This run uses the IHP SG13G2 PDK with a modified .lib file. The gates' delay, capacitance and power values were changed, so the results differ from those of the original IHP SG13G2. The other PDK files (.lef, .gds, wire RC) are unchanged.

--- config.mk ---
export PLATFORM = ihp-sg13g2
export DESIGN_NAME = window_accumulator_flat
export DESIGN_NICKNAME = d
export VERILOG_FILES = /design/src/rtl/window_acc_pkg.sv /design/src/rtl/window_accumulator_if.sv /design/src/rtl/window_accumulator.sv /design/src/flat_wrapper.sv
export SDC_FILE = /design/constraint.sdc
export NUM_CORES = 1
export LEC_CHECK = 0
export BUFFER_PORTS_ARGS = -buffer_cell sg13g2_buf_2
export CAP_MARGIN = 20
export CORE_MARGIN = 22
export CORE_UTILIZATION = 30
export CTS_BUF_LIST = sg13g2_buf_4 sg13g2_buf_8
export DETAILED_ROUTE_END_ITERATION = 16
export HOLD_SLACK_MARGIN = 0.03
export LIB_FILES = /design/modified/sg13g2_stdcell_typ_1p20V_25C.lib
export SKIP_LAST_GASP = 1
export SYNTH_ARGS = -nofsm -noshare
export SYNTH_HDL_FRONTEND = slang
export SYNTH_SLANG_ARGS = --single-unit
--- constraint.sdc ---
create_clock -name clk -period 4.7 [get_ports clk]
set_clock_uncertainty 0.05 [all_clocks]
set_input_delay 0.47 -clock clk [delete_from_list [all_inputs] [get_ports clk]]
set_output_delay 0.47 -clock clk [all_outputs]
set_load 0.05 [all_outputs]
--- src/rtl/window_acc_pkg.sv ---
// Shared types and width helpers for the window accumulator.
`timescale 1ns/1ps
package window_acc_pkg;

    typedef enum logic {
        IDLE  = 1'b0,
        ACCUM = 1'b1
    } state_e;

    // Width of a counter that must represent 0..length inclusive.
    function automatic int count_width(input int length);
        return $clog2(length + 1);
    endfunction

    // Default accumulator width: wide enough that length full-scale samples never wrap.
    function automatic int acc_width(input int width, input int length);
        return width + $clog2(length);
    endfunction

endpackage

--- src/rtl/window_accumulator_if.sv ---
// Stream bundle around the window accumulator. Optional overflow_o appears
// only when WINDOW_ACC_SATURATE_EN is defined.
`timescale 1ns/1ps
interface window_accumulator_if
    import window_acc_pkg::*;
#(
    parameter int WIDTH     = 8,
    parameter int ACC_WIDTH = 10,
    parameter int CNT_WIDTH = 3
) ();

    // Stream semantics: data_i is meaningful only while valid_i is high and is
    // always consumed (no backpressure); valid_o is a one-cycle pulse marking a
    // new data_o, which otherwise holds the last completed window sum.
    logic                 clear_i;
    logic [WIDTH-1:0]     data_i;
    logic                 valid_i;
    logic [ACC_WIDTH-1:0] data_o;
    logic                 valid_o;
    logic [CNT_WIDTH-1:0] count_o;
    state_e               dbg_state;
`ifdef WINDOW_ACC_SATURATE_EN
    logic                 overflow_o;
`endif

    modport master (
        output clear_i, data_i, valid_i,
`ifdef WINDOW_ACC_SATURATE_EN
        input  overflow_o,
`endif
        input  data_o, valid_o, count_o, dbg_state
    );

    modport slave (
        input  clear_i, data_i, valid_i,
`ifdef WINDOW_ACC_SATURATE_EN
        output overflow_o,
`endif
        output data_o, valid_o, count_o, dbg_state
    );

endinterface

--- src/rtl/window_accumulator.sv ---
// Sums LENGTH consecutive valid samples and pulses the result out one cycle later.
// Define WINDOW_ACC_SATURATE_EN for saturating adds plus an overflow_o flag.
`timescale 1ns/1ps
module window_accumulator
    import window_acc_pkg::*;
#(
    parameter int WIDTH     = 8,
    parameter int LENGTH    = 4,
    parameter int ACC_WIDTH = acc_width(WIDTH, LENGTH)
) (
    input logic                 clk,
    input logic                 rstn,
    window_accumulator_if.slave bus
);

    localparam int CNT_W = count_width(LENGTH);
    localparam logic [CNT_W-1:0] LAST_IDX = CNT_W'(LENGTH - 1);

    state_e               state, state_n;
    logic [ACC_WIDTH-1:0] acc, acc_n;
    logic [CNT_W-1:0]     cnt, cnt_n;
    logic [WIDTH-1:0]     sample;
    logic [ACC_WIDTH-1:0] ext;
    logic [ACC_WIDTH-1:0] sum;
    logic                 done;
    logic [ACC_WIDTH-1:0] data_q;
    logic                 valid_q;

    assign sample = bus.data_i;
    assign ext    = ACC_WIDTH'(sample);

`ifdef WINDOW_ACC_SATURATE_EN
    logic                 carry;
    logic                 ovf, ovf_n;
    logic                 ovf_q;

    // Returns {carry, result}; the result clamps to all-ones on carry-out.
    function automatic logic [ACC_WIDTH:0] sat_add(input logic [ACC_WIDTH-1:0] a,
                                                  input logic [ACC_WIDTH-1:0] b);
        logic [ACC_WIDTH:0] wide;
        wide = {1'b0, a} + {1'b0, b};
        if (wide[ACC_WIDTH]) begin
            return {1'b1, {ACC_WIDTH{1'b1}}};
        end
        return wide;
    endfunction

    assign {carry, sum} = sat_add(acc, ext);
`else
    assign sum = acc + ext;
`endif

    // Clear wins over completion; a valid sample alongside clear opens a new window.
    always_comb begin
        state_n = state;
        acc_n   = acc;
        cnt_n   = cnt;
        done    = 1'b0;
`ifdef WINDOW_ACC_SATURATE_EN
        ovf_n   = ovf;
`endif
        if (bus.clear_i) begin
            if (bus.valid_i) begin
                acc_n   = ext;
                cnt_n   = CNT_W'(1);
                state_n = ACCUM;
            end else begin
                acc_n   = '0;
                cnt_n   = '0;
                state_n = IDLE;
            end
`ifdef WINDOW_ACC_SATURATE_EN
            ovf_n = 1'b0;
`endif
        end else if (bus.valid_i) begin
            case (state)
                IDLE: begin
                    acc_n   = ext;
                    cnt_n   = CNT_W'(1);
                    state_n = ACCUM;
`ifdef WINDOW_ACC_SATURATE_EN
                    ovf_n   = 1'b0;
`endif
                end
                ACCUM: begin
                    if (cnt == LAST_IDX) begin
                        done    = 1'b1;
                        acc_n   = '0;
                        cnt_n   = '0;
                        state_n = IDLE;
`ifdef WINDOW_ACC_SATURATE_EN
                        ovf_n   = 1'b0;
`endif
                    end else begin
                        acc_n = sum;
                        cnt_n = cnt + CNT_W'(1);
`ifdef WINDOW_ACC_SATURATE_EN
                        ovf_n = ovf | carry;
`endif
                    end
                end
                default: begin
                    state_n = IDLE;
                    acc_n   = '0;
                    cnt_n   = '0;
                end
            endcase
        end
    end

    always_ff @(posedge clk) begin
        if (!rstn) begin
            state   <= IDLE;
            acc     <= '0;
            cnt     <= '0;
            data_q  <= '0;
            valid_q <= 1'b0;
        end else begin
            state   <= state_n;
            acc     <= acc_n;
            cnt     <= cnt_n;
            valid_q <= done;
            if (done) begin
                data_q <= sum;
            end
        end
    end

`ifdef WINDOW_ACC_SATURATE_EN
    always_ff @(posedge clk) begin
        if (!rstn) begin
            ovf   <= 1'b0;
            ovf_q <= 1'b0;
        end else begin
            ovf   <= ovf_n;
            ovf_q <= done & (ovf | carry);
        end
    end

    assign bus.overflow_o = ovf_q;
`endif

    assign bus.data_o    = data_q;
    assign bus.valid_o   = valid_q;
    assign bus.count_o   = cnt;
    assign bus.dbg_state = state;

endmodule

--- src/flat_wrapper.sv ---
// flat-port wrapper written by rule: the top's interface ports become plain ports
module window_accumulator_flat import window_acc_pkg::*;
#(
    parameter int WIDTH     = 8,
    parameter int LENGTH    = 4,
    parameter int ACC_WIDTH = acc_width(WIDTH, LENGTH)
)
  (clk, rstn, bus_clear_i, bus_data_i, bus_valid_i, bus_data_o, bus_valid_o, bus_count_o, bus_dbg_state);
  window_accumulator_if #(.WIDTH(WIDTH), .ACC_WIDTH(ACC_WIDTH), .CNT_WIDTH((3))) bus_i ();
  input logic clk;
  input logic rstn;
  input wire logic [$bits(bus_i.clear_i)-1:0] bus_clear_i;
  input wire logic [$bits(bus_i.data_i)-1:0] bus_data_i;
  input wire logic [$bits(bus_i.valid_i)-1:0] bus_valid_i;
  output wire logic [$bits(bus_i.data_o)-1:0] bus_data_o;
  output wire logic [$bits(bus_i.valid_o)-1:0] bus_valid_o;
  output wire logic [$bits(bus_i.count_o)-1:0] bus_count_o;
  output wire logic [$bits(bus_i.dbg_state)-1:0] bus_dbg_state;
  assign bus_i.clear_i = bus_clear_i;
  assign bus_i.data_i = bus_data_i;
  assign bus_i.valid_i = bus_valid_i;
  assign bus_data_o = bus_i.data_o;
  assign bus_valid_o = bus_i.valid_o;
  assign bus_count_o = bus_i.count_o;
  assign bus_dbg_state = bus_i.dbg_state;
  window_accumulator #(.WIDTH(WIDTH), .LENGTH(LENGTH), .ACC_WIDTH(ACC_WIDTH)) u_core (.clk(clk), .rstn(rstn), .bus(bus_i));
endmodule
--- ihp-sg13g2_excerpts/config.mk ---
# Some lines of ihp-sg13g2/config.mk
# The design's config.mk overrides what is set with ?=.
export DONT_USE_CELLS += \
sg13g2_lgcp_1 \
sg13g2_sighold \
sg13g2_slgcp_1 \
sg13g2_dfrbp_2
export CORE_MARGIN ?= 17.5
export PLACE_DENSITY ?= 0.65
export MIN_ROUTING_LAYER    ?= Metal2
export MAX_ROUTING_LAYER    ?= Metal5
--- ihp-sg13g2_excerpts/tech.lef ---
# Some lines of ihp-sg13g2/lef/sg13g2_tech.lef
LAYER Metal1
  TYPE ROUTING ;
  DIRECTION HORIZONTAL ;
  PITCH 0.42 ;
  WIDTH 0.16 ;
END Metal1
LAYER Metal2
  TYPE ROUTING ;
  DIRECTION VERTICAL ;
  PITCH 0.48 ;
  WIDTH 0.20 ;
END Metal2
LAYER Metal3
  TYPE ROUTING ;
  DIRECTION HORIZONTAL ;
  PITCH 0.42 ;
  WIDTH 0.20 ;
END Metal3
LAYER Metal4
  TYPE ROUTING ;
  DIRECTION VERTICAL ;
  PITCH 0.48 ;
  WIDTH 0.20 ;
END Metal4
LAYER Metal5
  TYPE ROUTING ;
  DIRECTION HORIZONTAL ;
  PITCH 0.42 ;
  WIDTH 0.20 ;
END Metal5
# Some lines of ihp-sg13g2/lef/sg13g2_stdcell.lef
SITE CoreSite
  CLASS CORE ;
  SIZE 0.48 BY 3.78 ;
END CoreSite
--- ihp-sg13g2_excerpts/setRC.tcl ---
# Some lines of ihp-sg13g2/setRC.tcl
# kohm/um and pF/um, for estimates until the routed wires are extracted.
set_layer_rc -layer Metal2 -resistance 2.53519E-03 -capacitance 1.69121E-04
set_layer_rc -layer Metal3 -resistance 1.54329E-03 -capacitance 1.82832E-04
set_layer_rc -layer Metal4 -resistance 6.31424E-04 -capacitance 1.66454E-04
set_layer_rc -layer Metal5 -resistance 6.84051E-04 -capacitance 8.57431E-05
set_wire_rc -signal -resistance 2.07259E-03 -capacitance 1.73072E-04
set_wire_rc -clock -resistance 2.48603E-03 -capacitance 1.44812E-04
--- ihp-sg13g2_excerpts/modified/cells.lib ---
/* Modified .lib (not the original IHP SG13G2 values) */
/* Excerpt of the modified library that the flow read. It holds, for a selection of cell families,
   the type with the most total area after synthesis of run 1. It also covers part of the worst
   setup path after layout of run 1. Some of that path's arcs have their delay table, with only the
   index points near the path's slews and loads. Where several tables fit an arc's edges, the
   slowest sets its delay; tables that set no delay on this path are left out. The other tables are
   samples, cut to their first index points. Other cells, attributes and tables are omitted. */
/* /design/modified/sg13g2_stdcell_typ_1p20V_25C.lib (modified) */
library (sg13g2_stdcell_typ_1p20V_25C) {
  delay_model : table_lookup;
  capacitive_load_unit (1,pf);
  leakage_power_unit : "1pW";
  time_unit : "1ns";
  voltage_unit : "1V";
  input_threshold_pct_fall : 50;
  input_threshold_pct_rise : 50;
  nom_voltage : 1.2;
  output_threshold_pct_fall : 50;
  output_threshold_pct_rise : 50;
  slew_lower_threshold_pct_fall : 20;
  slew_lower_threshold_pct_rise : 20;
  slew_upper_threshold_pct_fall : 80;
  slew_upper_threshold_pct_rise : 80;
  power_lut_template (POWER_7x7ds1) {
    variable_1 : input_transition_time;
    variable_2 : total_output_net_capacitance;
  }
  lu_table_template (TIMING_DELAY_7x7ds1) {
    variable_1 : input_net_transition;
    variable_2 : total_output_net_capacitance;
  }
  power_lut_template (passive_POWER_7x1ds1) {
    variable_1 : input_transition_time;
  }
  cell (sg13g2_a21o_1) {
    area : 12.7008;
    pin (X) {
      direction : "output";
      function : "((A1*A2)+B1)";
      timing () {
        related_pin : "A2";
        timing_sense : positive_unate;
        timing_type : combinational;
        when : "!B1";
        cell_rise (TIMING_DELAY_7x7ds1) {
          index_1 ("0.0966, 0.174");
          index_2 ("0.001, 0.0234");
          values ( \
            "0.104941, 0.168141", \
            "0.126532, 0.190707" \
          );
        }
      }
    }
    pin (A1) {
      direction : "input";
      capacitance : 0.00312522;
    }
    pin (A2) {
      direction : "input";
      capacitance : 0.00322844;
    }
    pin (B1) {
      direction : "input";
      capacitance : 0.00302637;
    }
  }
  cell (sg13g2_a21oi_1) {
    area : 9.072;
    cell_leakage_power : 53.8042;
    pin (Y) {
      direction : "output";
      function : "!((A1*A2)+B1)";
      internal_power () {
        related_pin : "B1";
        rise_power (POWER_7x7ds1) {
          index_1 ("0.0186, 0.0966");
          index_2 ("0.001, 0.0234");
          values ( \
            "0.00154335, 0.00185128", \
            "0.00150244, 0.00168001" \
          );
        }
      }
    }
    pin (A1) {
      direction : "input";
      capacitance : 0.00346601;
    }
    pin (A2) {
      direction : "input";
      capacitance : 0.00350691;
    }
    pin (B1) {
      direction : "input";
      capacitance : 0.00331003;
    }
  }
  cell (sg13g2_a221oi_1) {
    area : 14.5152;
    pin (Y) {
      direction : "output";
      function : "!((A1*A2)+(B1*B2)+C1)";
      timing () {
        related_pin : "B1";
        timing_sense : negative_unate;
        timing_type : combinational;
        when : "(A1 * !A2 * B2 * !C1)";
        cell_rise (TIMING_DELAY_7x7ds1) {
          index_1 ("0.0966, 0.174, 0.3294");
          index_2 ("0.001, 0.0234");
          values ( \
            "0.108673, 0.290096", \
            "0.126012, 0.313206", \
            "0.151245, 0.358029" \
          );
        }
      }
    }
    pin (A1) {
      direction : "input";
      capacitance : 0.00341153;
    }
    pin (A2) {
      direction : "input";
      capacitance : 0.00345284;
    }
    pin (B1) {
      direction : "input";
      capacitance : 0.00336321;
    }
    pin (B2) {
      direction : "input";
      capacitance : 0.00347368;
    }
    pin (C1) {
      direction : "input";
      capacitance : 0.00328429;
    }
  }
  cell (sg13g2_a22oi_1) {
    area : 10.8486;
    pin (Y) {
      direction : "output";
      function : "!((A1*A2)+(B1*B2))";
      timing () {
        related_pin : "A2";
        timing_sense : negative_unate;
        timing_type : combinational;
        when : "(A1 * B1)";
        cell_rise (TIMING_DELAY_7x7ds1) {
          index_1 ("0.0186, 0.0966");
          index_2 ("0.001, 0.0234, 0.039");
          values ( \
            "0.0546383, 0.171031, 0.250661", \
            "0.0813791, 0.201096, 0.281219" \
          );
        }
      }
    }
    pin (A1) {
      direction : "input";
      capacitance : 0.00356915;
    }
    pin (A2) {
      direction : "input";
      capacitance : 0.00356004;
    }
    pin (B1) {
      direction : "input";
      capacitance : 0.00349355;
    }
    pin (B2) {
      direction : "input";
      capacitance : 0.0034677;
    }
  }
  cell (sg13g2_and2_1) {
    area : 9.072;
    cell_leakage_power : 108.712;
    pin (X) {
      direction : "output";
      function : "(A*B)";
      timing () {
        related_pin : "A";
        timing_sense : positive_unate;
        timing_type : combinational;
        cell_rise (TIMING_DELAY_7x7ds1) {
          index_1 ("0.0186, 0.0966");
          index_2 ("0.001, 0.0234, 0.039");
          values ( \
            "0.0696124, 0.141836, 0.187724", \
            "0.103412, 0.176657, 0.222466" \
          );
        }
      }
    }
    pin (A) {
      direction : "input";
      capacitance : 0.00277139;
    }
    pin (B) {
      direction : "input";
      capacitance : 0.00276437;
    }
  }
  cell (sg13g2_buf_1) {
    area : 7.2576;
    cell_leakage_power : 68.3965;
    pin (X) {
      direction : "output";
      function : "A";
    }
    pin (A) {
      direction : "input";
      capacitance : 0.00242183;
    }
  }
  cell (sg13g2_buf_2) {
    area : 9.072;
    pin (X) {
      direction : "output";
      function : "A";
      timing () {
        related_pin : "A";
        timing_sense : positive_unate;
        timing_type : combinational;
        cell_fall (TIMING_DELAY_7x7ds1) {
          index_1 ("0.0186, 0.0966");
          index_2 ("0.001, 0.0468");
          values ( \
            "0.0470067, 0.0943774", \
            "0.0749431, 0.123315" \
          );
        }
      }
    }
    pin (A) {
      direction : "input";
      capacitance : 0.00280261;
    }
  }
  cell (sg13g2_dfrbpq_1) {
    area : 48.9888;
    cell_leakage_power : 352.256;
    pin (Q) {
      direction : "output";
      function : "IQ";
      timing () {
        related_pin : "CLK";
        timing_sense : non_unate;
        timing_type : rising_edge;
        cell_rise (TIMING_DELAY_7x7ds1) {
          index_1 ("0.0186, 0.0966");
          index_2 ("0.001, 0.0234, 0.039");
          values ( \
            "0.143807, 0.203832, 0.243682", \
            "0.178372, 0.238926, 0.278883" \
          );
        }
      }
    }
    pin (CLK) {
      direction : "input";
      capacitance : 0.00329592;
      internal_power () {
        rise_power (passive_POWER_7x1ds1) {
          index_1 ("0.0186, 0.0966");
          values ( \
            "0.00961072, 0.00927463" \
          );
        }
      }
    }
    pin (D) {
      direction : "input";
      capacitance : 0.00168935;
    }
    pin (RESET_B) {
      direction : "input";
      capacitance : 0.00605313;
    }
    ff (IQ,IQN) {
      clear : "RESET_B'";
      clocked_on : "CLK";
      next_state : "D";
    }
  }
  cell (sg13g2_inv_1) {
    area : 5.4432;
    cell_leakage_power : 34.6518;
    pin (Y) {
      direction : "output";
      function : "!(A)";
      timing () {
        related_pin : "A";
        timing_sense : negative_unate;
        timing_type : combinational;
        cell_rise (TIMING_DELAY_7x7ds1) {
          index_1 ("0.0186, 0.0966");
          index_2 ("0.001, 0.0234");
          values ( \
            "0.0172743, 0.0713134", \
            "0.0334601, 0.106998" \
          );
        }
      }
    }
    pin (A) {
      direction : "input";
      capacitance : 0.00324022;
    }
  }
  cell (sg13g2_mux2_1) {
    area : 18.144;
    cell_leakage_power : 189.681;
    pin (X) {
      direction : "output";
      function : "(!S*A0)+(S*A1)";
      timing () {
        related_pin : "A0";
        timing_sense : positive_unate;
        timing_type : combinational;
        cell_rise (TIMING_DELAY_7x7ds1) {
          index_1 ("0.0186, 0.0966");
          index_2 ("0.001, 0.0234, 0.039");
          values ( \
            "0.0614324, 0.116346, 0.150862", \
            "0.0890472, 0.144219, 0.178811" \
          );
        }
      }
    }
    pin (A0) {
      direction : "input";
      capacitance : 0.00344788;
    }
    pin (A1) {
      direction : "input";
      capacitance : 0.00357692;
    }
    pin (S) {
      direction : "input";
      capacitance : 0.00626238;
    }
  }
  cell (sg13g2_nand2_1) {
    area : 7.2576;
    cell_leakage_power : 50.3723;
    pin (Y) {
      direction : "output";
      function : "!(A*B)";
      timing () {
        related_pin : "A";
        timing_sense : negative_unate;
        timing_type : combinational;
        cell_rise (TIMING_DELAY_7x7ds1) {
          index_1 ("0.0186, 0.0966, 0.174");
          index_2 ("0.001, 0.0234, 0.039");
          values ( \
            "0.0233995, 0.0894661, 0.133999", \
            "0.0450168, 0.133398, 0.17952", \
            "0.0558047, 0.168207, 0.219837" \
          );
        }
      }
      internal_power () {
        related_pin : "B";
        rise_power (POWER_7x7ds1) {
          index_1 ("0.0186, 0.0966");
          index_2 ("0.001, 0.0234, 0.039");
          values ( \
            "0.00147698, 0.00158869, 0.00157", \
            "0.00136147, 0.00148561, 0.00148955" \
          );
        }
      }
    }
    pin (A) {
      direction : "input";
      capacitance : 0.00300137;
    }
    pin (B) {
      direction : "input";
      capacitance : 0.00309724;
    }
  }
  cell (sg13g2_nor2_1) {
    area : 7.2576;
    cell_leakage_power : 53.9003;
    pin (Y) {
      direction : "output";
      function : "!(A+B)";
    }
    pin (A) {
      direction : "input";
      capacitance : 0.00276702;
    }
    pin (B) {
      direction : "input";
      capacitance : 0.00265634;
    }
  }
  cell (sg13g2_nor4_1) {
    area : 10.8864;
    pin (Y) {
      direction : "output";
      function : "!(A+B+C+D)";
      timing () {
        related_pin : "D";
        timing_sense : negative_unate;
        timing_type : combinational;
        cell_fall (TIMING_DELAY_7x7ds1) {
          index_1 ("0.0966, 0.174");
          index_2 ("0.001, 0.0234, 0.039");
          values ( \
            "0.0409142, 0.0988264, 0.128727", \
            "0.0517962, 0.127018, 0.161923" \
          );
        }
      }
    }
    pin (A) {
      direction : "input";
      capacitance : 0.00271794;
    }
    pin (B) {
      direction : "input";
      capacitance : 0.00273273;
    }
    pin (C) {
      direction : "input";
      capacitance : 0.00270482;
    }
    pin (D) {
      direction : "input";
      capacitance : 0.00257766;
    }
  }
  cell (sg13g2_o21ai_1) {
    area : 9.072;
    cell_leakage_power : 87.3816;
    pin (Y) {
      direction : "output";
      function : "!((A1+A2)*B1)";
      timing () {
        related_pin : "A1";
        timing_sense : negative_unate;
        timing_type : combinational;
        cell_rise (TIMING_DELAY_7x7ds1) {
          index_1 ("0.0966, 0.174");
          index_2 ("0.001, 0.0234");
          values ( \
            "0.109651, 0.294437", \
            "0.130967, 0.32633" \
          );
        }
      }
    }
    pin (A1) {
      direction : "input";
      capacitance : 0.00397843;
    }
    pin (A2) {
      direction : "input";
      capacitance : 0.00394191;
    }
    pin (B1) {
      direction : "input";
      capacitance : 0.00378736;
    }
  }
  cell (sg13g2_or2_2) {
    area : 10.8864;
    cell_leakage_power : 156.351;
    pin (X) {
      direction : "output";
      function : "(A+B)";
      timing () {
        related_pin : "A";
        timing_sense : positive_unate;
        timing_type : combinational;
        cell_rise (TIMING_DELAY_7x7ds1) {
          index_1 ("0.0186, 0.0966");
          index_2 ("0.001, 0.0468, 0.078");
          values ( \
            "0.0599197, 0.124368, 0.163657", \
            "0.0973098, 0.16245, 0.201723" \
          );
        }
      }
    }
    pin (A) {
      direction : "input";
      capacitance : 0.00238241;
    }
    pin (B) {
      direction : "input";
      capacitance : 0.00221512;
    }
  }
  cell (sg13g2_tiehi) {
    area : 7.2576;
    cell_leakage_power : 54.5821;
    pin (L_HI) {
      direction : "output";
      function : "1";
    }
  }
  cell (sg13g2_xnor2_1) {
    area : 14.5152;
    cell_leakage_power : 161.657;
    pin (Y) {
      direction : "output";
      function : "!(A^B)";
      timing () {
        related_pin : "A";
        timing_sense : non_unate;
        timing_type : combinational;
        cell_rise (TIMING_DELAY_7x7ds1) {
          index_1 ("0.0186, 0.0966, 0.174");
          index_2 ("0.001, 0.0234, 0.039");
          values ( \
            "0.0587478, 0.201328, 0.298455", \
            "0.0884928, 0.23607, 0.333589", \
            "0.106971, 0.266076, 0.364438" \
          );
        }
      }
    }
    pin (A) {
      direction : "input";
      capacitance : 0.0053407;
    }
    pin (B) {
      direction : "input";
      capacitance : 0.00483389;
    }
  }
}
(results with the modified .lib)
Word level (Yosys, flattened, before mapping)
Index checks and enable logic that the tools add are counted.
- register bits: 25
- bits of input ports: 12
- output and inout port bits: 15
- word-level logic and storage cells: 29
- $add $sub $neg: 2
- equal/unequal tests: 1
- muxes and demuxes: 19
- bitwise operators: 1
- reduce and logical (&&, ||, !) cells: 1
- operators with widths (kind ; count):
    two-way mux 10 bit ; 3
    one-hot mux 10 bit (2 select lines) ; 1
    adder 10 x 8 -> 10 bit ; 1
    two-way mux 1 bit ; 9
    two-way mux 3 bit ; 3
    two-way mux 8 bit ; 1
    one-hot mux 3 bit (2 select lines) ; 1
    adder 3 x 1 -> 3 bit, second input constant ; 1
    == test 3 x 2 -> 1 bit, second input constant ; 1
    one-hot mux 1 bit (2 select lines) ; 1
    nonzero test 2 bit ; 1
    NOT 1 bit ; 1

Depth between registers and ports, before layout
Gate-level depths: netlist of run 1.
- word-level depth: 5
- mapped depth: 8
- mapped depth without buffers: 8

Worst setup path before layout of run 1
Ideal clock, no wire load.
- path kind: in2reg
- from: input bus_data_i[0]
- to: register u_core.acc[8]
- library setup time: 0.107 ns
- arrival time: 1.616 ns
- data required time: 4.543 ns
- slack: 2.927 ns
- cell stages on the path: 8
- path buffers: 0
- path through: a22oi_1 o21ai_1 a221oi_1 nor4_1 o21ai_1 a21oi_1 o21ai_1 a21o_1
- word-level cells in the longest chain between the ends: 5
- RTL lines (what ; line ; text):
    start: declaration ; flat_wrapper.sv:13 ; input wire logic [$bits(bus_i.data_i)-1:0] bus_data_i;
    adder 10 x 8 -> 10 bit ; window_accumulator.sv:50 ; assign sum = acc + ext;
    two-way mux 10 bit ; window_accumulator.sv:86 ; if (cnt == LAST_IDX) begin
    one-hot mux 10 bit (2 select lines) ; window_accumulator.sv:76 ; case (state)
    two-way mux 10 bit ; window_accumulator.sv:75 ; end else if (bus.valid_i) begin
    two-way mux 10 bit ; window_accumulator.sv:62 ; if (bus.clear_i) begin
    end signal: assignment ; window_accumulator.sv:120 ; acc <= acc_n;
    end: declaration ; window_accumulator.sv:20 ; logic [ACC_WIDTH-1:0] acc, acc_n;
No other way between the ends. The select of a mux whose other input is x is not followed.
A chain may end at the register's enable or synchronous reset.

Worst setup path in the final report of run 1
- from: input bus_data_i[0]
- to: register u_core.acc[9]
The elaborated chain is that of the path after synthesis.

The excerpt's cells in the synthesized netlist of run 1
- instances and area (library cell ; count ; area (um^2)):
    dfrbpq_1 ; 25 ; 1224.7
    a21oi_1 ; 22 ; 199.6
    nand2_1 ; 26 ; 188.7
    o21ai_1 ; 20 ; 181.4
    nor2_1 ; 23 ; 166.9
    xnor2_1 ; 11 ; 159.7
    a21o_1 ; 6 ; 76.2
    a221oi_1 ; 5 ; 72.6
    mux2_1 ; 3 ; 54.4
    inv_1 ; 9 ; 49.0
    a22oi_1 ; 4 ; 43.4
    and2_1 ; 4 ; 36.3
    buf_1 ; 4 ; 29.0
    nor4_1 ; 2 ; 21.8
    or2_2 ; 1 ; 10.9
    buf_2 ; 1 ; 9.1
    tiehi ; 1 ; 7.3
    other types (7) ; 27 ; 303.0
    total ; 194 ; 2833.9

Cell delays on the worst setup path of the routed design of run 1
With extracted wires. A load is pins plus wire; the timer also models wire resistance, so a delay can differ from the table's value at that load.
- path kind: in2reg
- input arrival: 0.4700 ns
- arcs (library cell ; arc ; transitions ; wire delay to the input (ns) ; input slew (ns) ; fanout ; output load (pF) ; arc delay (ns)):
    buf_2 ; A -> X ; fall -> fall ; 0.0000 ; 0.0001 ; 5 ; 0.0239 ; 0.0638
    a22oi_1 ; A2 -> Y ; fall -> rise ; 0.0002 ; 0.0369 ; 2 ; 0.0092 ; 0.1038
    o21ai_1 ; A2 -> Y ; rise -> fall ; 0.0001 ; 0.1008 ; 6 ; 0.0284 ; 0.2194
    a221oi_1 ; B1 -> Y ; fall -> rise ; 0.0006 ; 0.2050 ; 2 ; 0.0104 ; 0.2112
    nor4_1 ; D -> Y ; rise -> fall ; 0.0002 ; 0.1706 ; 1 ; 0.0047 ; 0.0635
    o21ai_1 ; A2 -> Y ; fall -> rise ; 0.0000 ; 0.0421 ; 5 ; 0.0322 ; 0.3305
    a21oi_1 ; A1 -> Y ; rise -> fall ; 0.0005 ; 0.3900 ; 3 ; 0.0154 ; 0.2033
    o21ai_1 ; A1 -> Y ; fall -> rise ; 0.0001 ; 0.1514 ; 1 ; 0.0037 ; 0.1476
    a21o_1 ; A2 -> X ; rise -> rise ; 0.0000 ; 0.1256 ; 1 ; 0.0024 ; 0.1170
- arrival time: 1.9318 ns
- data required time: 4.6954 ns
- slack: 2.7635 ns

(results with the modified .lib)
==> run summary, run 1 <==
=================================================================================
Max-fanout violation count .........................................            0
Finish-stage setup viols ...........................................            0
Top library cells by usage in the layout, fill and taps aside ...... sg13g2_nand2_1 (26), sg13g2_buf_2 (26), sg13g2_dfrbpq_1 (25), sg13g2_tiehi (25), sg13g2_nor2_1 (23)
Worst vdd ir .......................................................      1.95 mV
Run status ......................................................... finished clean
Final wirelength ...................................................      5830 µm
Required time of the critical path .................................      4.70 ns
Startpoint of the worst setup timing path .......................... bus_data_i[0]
Register area ......................................................     1220 µm²
Chip width .........................................................       141 µm
Power Density ......................................................   119 nW/µm²
Start-to-end type of the worst setup path .......................... input port to flop
Metal3 routed wirelength ...........................................      2730 µm
Setup Buffers After CTS ............................................            0
Post-synthesis sequential area ratio ...............................        43.2%
First-pass GRT wire length .........................................      9440 µm
Area of the multi-input gates ......................................     1520 µm²
Sink count of the clock tree .......................................           25
Final-stage net count ..............................................          264
TritonCTS clock tree ...............................................         done
Total of flip-flops plus latches after synthesis ...................           25
Row Count ..........................................................           25
Max capacitance violation total ....................................            0
Clock H-tree levels ................................................            2
Fraction of layout cells with a size suffix above 1 ................        13.4%
DIE HEIGHT .........................................................       141 µm
Register clock-pin slew on the reported worst setup and hold paths .      0.04 ns
Worst r2r path cells ...............................................            8
Via-to-Cell Ratio ..................................................         5.79
Tcrit/Tclk final ...................................................        41.2%
Worst-Margin Slew ..................................................     0.564 ns
Worst setup slack for register-to-register paths ...................      2.94 ns
Count of final max-slew check failures .............................            0
Initial Utilization ................................................        30.9%
Area of all placed cells without fillers ...........................     3340 µm²
Area of the mapped netlist .........................................     2830 µm²
Cell variety after synth ...........................................           24
Kind of start point of the critical path ...........................   input port
RSZ-0062 raised after global routing ...............................           no
Total global-route track usage .....................................        4.23%
Upper clock frequency limit ........................................    0.516 GHz
Yosys warning total ................................................            1
Number of cells traversed by the worst hold path ...................            2
Total die area .....................................................    19900 µm²
Mapped Cells .......................................................          194
Leakage component of the power .....................................     0.337 µW
Amount of wire on Metal4 after detailed routing ....................        75 µm
Count of hold-fix buffers inserted at cts ..........................            0
Reg-to-Reg Start ................................................... u_core.acc[0]$_SDFFE_PN0P_
Kind of end point of the critical path .............................         flop
Worst min-delay path startpoint .................................... u_core.bus.data_o[4]$_SDFFE_PN0P_
Via count of the first global-routing pass .........................         1552
Root buffer cell ................................................... sg13g2_buf_4
Initial antenna violation count ....................................            0
Number of endpoints with negative hold slack in the final report ...            0
Maximum net fanout on the critical path ............................            6
Synth-to-layout area growth ........................................        17.8%
Top layer reached by signal wires ..................................       Metal5
Placed cell areas ..................................................     3250 µm²
Number of DRC markers in iteration 0 ...............................           48
Well-tap cell count ................................................            0
Ports ..............................................................           27
Fill cell total of the finished layout .............................          623
Setup TNS ..........................................................         0 ns
Iteration count of the initial detailed-routing pass ...............            4
Syn_area_per_cell ..................................................     14.6 µm²
End of the worst register-to-register path ......................... u_core.bus.data_o[9]$_SDFFE_PN0P_
CORE AREA ..........................................................     9160 µm²
Worst Hold End ..................................................... u_core.bus.data_o[4]$_SDFFE_PN0P_
Largest net degree at the start of global routing ..................            9
Data arrival time at the worst-slack endpoint ......................      1.93 ns
Antenna Diode Count ................................................            0
Length of routed wiring on Metal2 ..................................      3010 µm
Post-cts sizing count ..............................................            0
Worst skew pair latency ............................................      0.15 ns
Max transition margin ..............................................        77.5%
Number of buffers between clock root and the deepest sink ..........            2
Routability congestion estimate from global placement ..............        0.480
Quantity of I/O buffers inserted on ports ..........................           26
Path type of the worst min-delay path .............................. flop to flop
Post-detail-place hpwl .............................................      4570 µm
Final Critical Period ..............................................      1.94 ns
Number of buffers inserted during clock tree synthesis .............            5
Average routed wire per standard cell ..............................      23.0 µm
GRT Residual Overflow ..............................................            0
Antenna-violating nets left ........................................            0
Detailed-route DRC error count .....................................            0
Total number of vias ...............................................         1466
=================================================================================
## metal layers
| metal | vias up | global-route usage [%] |
|---|---|---|
| Metal2 | 656 | 10.3 |
| Metal1 | 786 | - |
| Metal4 | 4 | 0 |
| Metal5 | - | 0 |
| Metal3 | 20 | 7.03 |
## flip-flops by register name, summed over array words and instances, names as in the netlist
name / flops
u_core.bus.valid_o: 1
u_core.bus.count_o: 3
u_core.bus.dbg_state: 1
u_core.acc: 10
u_core.bus.data_o: 10
## worst max-delay path by stage
stage                                             end  cells past startpoint
floorplan                  u_core.acc[8]$_SDFFE_PN0P_                      8
global placement           u_core.acc[9]$_SDFFE_PN0P_                      9
detailed placement         u_core.acc[9]$_SDFFE_PN0P_                      9
CTS                        u_core.acc[9]$_SDFFE_PN0P_                      9
global route        u_core.bus.data_o[9]$_SDFFE_PN0P_                      9
finish                     u_core.acc[9]$_SDFFE_PN0P_                      9
## power breakdown
part	internal [µW]	switching, µW
registers	256	4.49
logic	17.2	35.6
clock network	28.5	56.4
## cell families (layout without fill, tap and decap cells)
kind of cell / count (synthesis) / after routing / share of synthesized area (%)
simple gates: 76 / 76 / 21.7
compound gates: 57 / 57 / 20.2
flops: 25 / 25 / 43.2
xor+xnor: 16 / 16 / 8.20
buf+inv: 14 / 49 / 3.07
mux: 5 / 5 / 3.33
other cells: 1 / 25 / 0.256
## cells in the mapped netlist
library cell	number	area (µm²)
sg13g2_nand2_1	26	189
sg13g2_dfrbpq_1	25	1220
sg13g2_nor2_1	23	167
sg13g2_a21oi_1	22	200
sg13g2_o21ai_1	20	181
sg13g2_xnor2_1	11	160
sg13g2_nor3_1	10	90.7
sg13g2_inv_1	9	49.0
sg13g2_a21o_1	6	76.2
sg13g2_nand3_1	6	54.4
sg13g2_a221oi_1	5	72.6
sg13g2_xor2_1	5	72.6
sg13g2_a22oi_1	4	43.4
sg13g2_and2_1	4	36.3
sg13g2_buf_1	4	29.0
sg13g2_mux2_1	3	54.4
sg13g2_mux2_2	2	39.9
sg13g2_nor2b_1	2	18.1
sg13g2_nor4_1	2	21.8
sg13g2_and3_1	1	12.7
sg13g2_and4_1	1	14.5
sg13g2_buf_2	1	9.07
sg13g2_or2_2	1	10.9
sg13g2_tiehi	1	7.26
## worst max-delay path, cell delays in order
cell and delay (ns):
sg13g2_buf_2 0.06, sg13g2_a22oi_1 0.10, sg13g2_o21ai_1 0.22, sg13g2_a221oi_1 0.21
sg13g2_nor4_1 0.06, sg13g2_o21ai_1 0.33, sg13g2_a21oi_1 0.20, sg13g2_o21ai_1 0.15
sg13g2_a21o_1 0.12
## stage by stage
step                std cells  utilization, %  total power [µW]  setup slack [ns]  hold slack (ns)
finish                    253            36.4               398              2.76            0.227
global route              253            36.4               417              2.64            0.246
CTS                       253            36.4               402              2.81            0.230
detailed placement        245            35.5               315              2.65            0.220
global placement          245            35.5               314              2.72            0.217
floorplan                 218               -               300              2.93            0.226
## layout make-up
cell class                      count  area share [%]
Inverter                            9            1.47
Multi-Input combinational cell    154            45.4
Timing Repair Buffer               32            8.37
Sequential cell                    25            36.7
Clock inverter                      3           0.489
Tie cell                           25            5.43
Clock buffer                        5            2.17
Note: power is estimated with default switching activity, not from simulation.
==> inputs of run 2 (changes only) <==
==> constraint.sdc (replaced) <==
create_clock -name clk -period 1.9 [get_ports clk]
set_clock_uncertainty 0.05 [all_clocks]
set_input_delay 0.19 -clock clk [delete_from_list [all_inputs] [get_ports clk]]
set_output_delay 0.19 -clock clk [all_outputs]
set_load 0.05 [all_outputs]
(results with the modified .lib)
==> run summary, run 2 (synthesis gave the netlist of run 1 again) <==
=================================================================================
Maximum net fanout on the critical path ............................            6
Metal3 routed wirelength ...........................................      2680 µm
Register clock-pin slew on the reported worst setup and hold paths .      0.04 ns
GRT Residual Overflow ..............................................            0
Via-to-Cell Ratio ..................................................         5.58
Setup TNS ..........................................................         0 ns
Well-tap cell count ................................................            0
Synth-to-layout area growth ........................................        18.4%
Max-fanout violation count .........................................            0
Amount of wire on Metal4 after detailed routing ....................       107 µm
Post-detail-place hpwl .............................................      4490 µm
Number of buffers inserted during clock tree synthesis .............            5
Number of endpoints with negative hold slack in the final report ...            0
Start-to-end type of the worst setup path .......................... flop to flop
TritonCTS clock tree ...............................................         done
Iteration count of the initial detailed-routing pass ...............            4
Final wirelength ...................................................      5590 µm
Upper clock frequency limit ........................................    0.579 GHz
Worst-Margin Slew ..................................................     0.428 ns
Final Critical Period ..............................................      1.73 ns
Most common cell after layout, fill and taps aside ................. sg13g2_buf_2
Post-route insts no fill ...........................................          255
Via count of the first global-routing pass .........................         1467
Root buffer cell ................................................... sg13g2_buf_4
Post-placement setup slack .........................................     0.171 ns
Detailed-route DRC error count .....................................            0
First-pass GRT wire length .........................................      9030 µm
Worst vdd ir .......................................................      2.34 mV
Fraction of layout cells with a size suffix above 1 ................        13.7%
Antenna Diode Count ................................................            0
Kind of end point of the critical path .............................         flop
Clock H-tree levels ................................................            2
Initial antenna violation count ....................................            0
Cell total after placement .........................................          247
Row Count ..........................................................           25
Leakage component of the power .....................................     0.338 µW
Count of final max-slew check failures .............................            0
Number of buffers between clock root and the deepest sink ..........            2
DIE HEIGHT .........................................................       141 µm
Average routed wire per standard cell ..............................      21.9 µm
Quantity of I/O buffers inserted on ports ..........................           26
Run status ......................................................... finished clean
CORE AREA ..........................................................     9160 µm²
Setup Buffers After CTS ............................................            0
RSZ-0062 raised after global routing ...............................           no
Antenna-violating nets left ........................................            0
Tcrit/Tclk final ...................................................        90.9%
Routability congestion estimate from global placement ..............        0.482
Standard cell with the maximum stage delay on the critical path .... sg13g2_o21ai_1
Power Density ......................................................   292 nW/µm²
Largest net degree at the start of global routing ..................            9
Initial Utilization ................................................        30.9%
Top library cells by usage in the layout, fill and taps aside ...... sg13g2_buf_2 (27), sg13g2_nand2_1 (26), sg13g2_dfrbpq_1 (25), sg13g2_tiehi (25), sg13g2_nor2_1 (23)
Length of routed wiring on Metal2 ..................................      2810 µm
Worst skew pair latency ............................................      0.15 ns
Final-stage net count ..............................................          266
Total die area .....................................................    19900 µm²
Total global-route track usage .....................................        4.09%
Cell-by-cell trace of the critical path ............................ a22oi_1 > o21ai_1 > a21oi_1 > o21ai_1 > o21ai_1 > a21oi_1 > o21ai_1 > a21o_1
Kind of start point of the critical path ...........................         flop
Post-cts sizing count ..............................................            0
Fill cell total of the finished layout .............................          619
Max transition margin ..............................................        82.9%
Data arrival time at the worst-slack endpoint ......................      1.73 ns
Finish-stage setup viols ...........................................            0
Chip width .........................................................       141 µm
Path type of the worst min-delay path .............................. input port to flop
Count of hold-fix buffers inserted at cts ..........................            0
Total number of vias ...............................................         1423
Worst path setup slack after routing ...............................     0.172 ns
Max capacitance violation total ....................................            0
Required time of the critical path .................................      1.90 ns
Most frequent CP cell .............................................. sg13g2_o21ai_1
Critical Path Max Stage Delay ......................................      0.30 ns
Ports ..............................................................           27
Number of DRC markers in iteration 0 ...............................           81
Sink count of the clock tree .......................................           25
=================================================================================
[run 2: cell type report]
class                      instances  area, µm²  area share, %
clock inverter                     3       16.3          0.487
inverter                           9       49.0           1.46
timing repair buffer              34        296           8.82
multi-input combinational        154       1520           45.2
tie                               25        181           5.41
clock buffer                       5       72.6           2.16
sequential                        25       1220           36.5
[run 2: metal layers]
layer   track usage (%)  vias up  share of wire, %
Metal5                0        -                 0
Metal1                -      788                 -
Metal3             6.87       14                48
Metal2             9.83      621                50
Metal4                0        0               1.9
[run 2: path summary, 6_finish.rpt]
kind                                                         from                                 end  slack (ns)  depth (start not counted)
worst max-delay path                   u_core.acc[0]$_SDFFE_PN0P_          u_core.acc[8]$_SDFFE_PN0P_        0.17                          8
worst min-delay path                                  bus_clear_i  u_core.bus.count_o[1]$_SDFFE_PN0P_        0.12                          2
worst max register to register         u_core.acc[0]$_SDFFE_PN0P_          u_core.acc[8]$_SDFFE_PN0P_        0.17                          8
worst min register to register  u_core.bus.data_o[4]$_SDFFE_PN0P_   u_core.bus.data_o[4]$_SDFFE_PN0P_        0.22                          2
[run 2: power by group]
group	switching (µW)	total [µW]	internal, µW
clock	136	207	70.3
sequential	10.9	644	633
combinational	86.8	130	42.7
total	234	980	746
[run 2: critical path, delay by kind of cell, from the launching register on]
kind | cells | cell delay (ns)
DFF | 1 | 0.21
AOI/OAI and AO/OA | 8 | 1.36
[run 2: per-stage QoR]
step	cell area (µm²)	hold slack, ns	power (µW)	util [%]
after CTS	3350	0.111	986	36.6
after floorplan	3010	0.191	741	-
after global placement	3270	0.218	778	35.6
after detailed placement	3270	0.219	780	35.6
final	3350	0.117	980	36.6
after global routing	3350	0.112	1020	36.6
==> inputs of run 3 (changes only) <==
--- a/config.mk
+++ b/config.mk
@@ -13,6 +13,7 @@
 export DETAILED_ROUTE_END_ITERATION = 16
 export HOLD_SLACK_MARGIN = 0.03
 export LIB_FILES = /design/modified/sg13g2_stdcell_typ_1p20V_25C.lib
+export SKIP_CTS_REPAIR_TIMING = 1
 export SKIP_LAST_GASP = 1
 export SYNTH_ARGS = -nofsm -noshare
 export SYNTH_HDL_FRONTEND = slang
==> constraint.sdc (replaced) <==
create_clock -name clk -period 1.5 [get_ports clk]
set_clock_uncertainty 0.05 [all_clocks]
set_input_delay 0.15 -clock clk [delete_from_list [all_inputs] [get_ports clk]]
set_output_delay 0.15 -clock clk [all_outputs]
set_load 0.05 [all_outputs]
(results with the modified .lib)
==> run summary, run 3 (synthesis gave the netlist of run 1 again) <==
=================================================================================
Start-to-end type of the worst setup path .......................... flop to flop
Iteration count of the initial detailed-routing pass ...............            4
Count of final max-slew check failures .............................            0
TritonCTS clock tree ...............................................         done
Leakage component of the power .....................................     0.330 µW
Worst skew pair latency ............................................      0.15 ns
Upper clock frequency limit ........................................    0.702 GHz
Post-detail-place hpwl .............................................      4580 µm
Initial Utilization ................................................        30.9%
Length of routed wiring on Metal2 ..................................      3060 µm
Clock H-tree levels ................................................            2
Via count of the first global-routing pass .........................         1538
Area of all placed cells without fillers ...........................     3440 µm²
Required time of the critical path .................................      1.49 ns
Final Critical Period ..............................................      1.42 ns
Max capacitance violation total ....................................            0
Data arrival time at the worst-slack endpoint ......................      1.41 ns
Well-tap cell count ................................................            0
Kind of start point of the critical path ...........................         flop
Run status ......................................................... finished clean
Row Count ..........................................................           25
Antenna Diode Count ................................................            0
Number of endpoints with negative hold slack in the final report ...            0
Ports ..............................................................           27
Number of buffers inserted during clock tree synthesis .............            5
Post-route insts no fill ...........................................          265
Worst-Margin Slew ..................................................     0.398 ns
Final wirelength ...................................................      5790 µm
Amount of wire on Metal4 after detailed routing ....................        33 µm
Detailed-route DRC error count .....................................            0
Total die area .....................................................    19900 µm²
Top library cells by usage in the layout, fill and taps aside ...... sg13g2_buf_2 (28), sg13g2_nand2_1 (26), sg13g2_tiehi (25), sg13g2_dfrbpq_1 (24), sg13g2_nor2_1 (23)
DIE HEIGHT .........................................................       141 µm
Critical path destination .......................................... u_core.acc[7]$_SDFFE_PN0P_
Most common cell after layout, fill and taps aside ................. sg13g2_buf_2
Fraction of layout cells with a size suffix above 1 ................        14.3%
Startpoint of the worst setup timing path .......................... u_core.acc[1]$_SDFFE_PN0P_
Chip width .........................................................       141 µm
Top layer reached by signal wires ..................................       Metal4
RSZ-0062 raised after global routing ...............................          yes
Largest net degree at the start of global routing ..................            9
Number of DRC markers in iteration 0 ...............................          103
Worst r2r path cells ...............................................           11
First-pass GRT wire length .........................................      9190 µm
CORE AREA ..........................................................     9160 µm²
Metal3 routed wirelength ...........................................      2700 µm
Cell total after placement .........................................          254
Tcrit/Tclk final ...................................................        95.0%
Worst vdd ir .......................................................      4.84 mV
Total number of vias ...............................................         1492
Total global-route track usage .....................................        4.11%
Register clock-pin slew on the reported worst setup and hold paths .      0.05 ns
Setup TNS ..........................................................         0 ns
Path type of the worst min-delay path .............................. input port to flop
Initial antenna violation count ....................................            0
GRT Residual Overflow ..............................................            0
Number of buffers between clock root and the deepest sink ..........            2
Sink count of the clock tree .......................................           25
Reg-to-Reg Start ................................................... u_core.acc[1]$_SDFFE_PN0P_
End of the worst register-to-register path ......................... u_core.acc[7]$_SDFFE_PN0P_
Antenna-violating nets left ........................................            0
Finish-stage setup viols ...........................................            0
Max-fanout violation count .........................................            0
Quantity of I/O buffers inserted on ports ..........................           26
Maximum net fanout on the critical path ............................            6
Power Density ......................................................   363 nW/µm²
Routability congestion estimate from global placement ..............        0.476
Max transition margin ..............................................        84.1%
Final-stage net count ..............................................          276
Synth-to-layout area growth ........................................        21.4%
Kind of end point of the critical path .............................         flop
Worst setup slack for register-to-register paths ...................      0.08 ns
Via-to-Cell Ratio ..................................................         5.63
Average routed wire per standard cell ..............................      21.9 µm
Root buffer cell ................................................... sg13g2_buf_4
Placed cell areas ..................................................     3320 µm²
=================================================================================
==> run 3: changes by cell type in the layout (fill, tap and decap cells not counted), sizes merged <==
cell	previous run	this run
buf	39	49
==> run 3: area by class of cell <==
type / count / area [µm²]
sequential: 25 / 1230
tie: 25 / 181
clock buffer: 5 / 72.6
clock inverter: 3 / 16.3
fill: 620 / 5720
inverter: 9 / 49.0
timing repair buffer: 44 / 370
multi-input combinational: 154 / 1530
==> run 3: metal layers <==
layer   vias to the layer above  global-route usage [%]
Metal2                      670                    9.95
Metal4                        0                       0
Metal5                        -                       0
Metal1                      811                       -
Metal3                       11                    6.87
==> run 3: power by group <==
group	switching, µW	total, µW	internal [µW]
Clock	172	262	89.1
Sequential	12.0	814	802
Combinational	117	175	57.9
==> run 3: worst min-delay path by stage <==
stage	end	slack [ns]	start	cells past startpoint
after floorplan	u_core.bus.count_o[1]$_SDFFE_PN0P_	0.15	bus_clear_i	1
after global placement	u_core.bus.data_o[0]$_SDFFE_PN0P_	0.21	u_core.bus.data_o[0]$_SDFFE_PN0P_	2
after detailed placement	u_core.bus.data_o[7]$_SDFFE_PN0P_	0.22	u_core.bus.data_o[7]$_SDFFE_PN0P_	2
after CTS	u_core.bus.count_o[1]$_SDFFE_PN0P_	0.06	bus_clear_i	2
after global routing	u_core.bus.count_o[1]$_SDFFE_PN0P_	0.06	bus_clear_i	2
final	u_core.bus.count_o[1]$_SDFFE_PN0P_	0.07	bus_clear_i	2
==> run 3: stage by stage <==
stage          hold slack [ns]  power, µW  utilization, %  setup WS, ns
2_1_floorplan            0.151        939               -       0.00556
5_1_grt                 0.0616       1310            37.6      -0.00988
4_1_cts                 0.0615       1260            37.2        0.0215
6_report                0.0660       1250            37.6        0.0754
3_5_place_dp             0.219        993            36.2       0.00699
3_3_place_gp             0.214        989            36.2        0.0578
==> run 3: critical path: stages (launching register included) <==
cell	delay (ns)
sg13g2_dfrbpq_2	0.19
sg13g2_a22oi_1	0.11
sg13g2_o21ai_1	0.09
sg13g2_buf_2	0.09
sg13g2_a221oi_1	0.16
sg13g2_nor4_2	0.06
sg13g2_o21ai_1	0.11
sg13g2_buf_2	0.09
sg13g2_buf_1	0.07
sg13g2_mux2_2	0.14
sg13g2_a22oi_1	0.08
sg13g2_o21ai_1	0.07
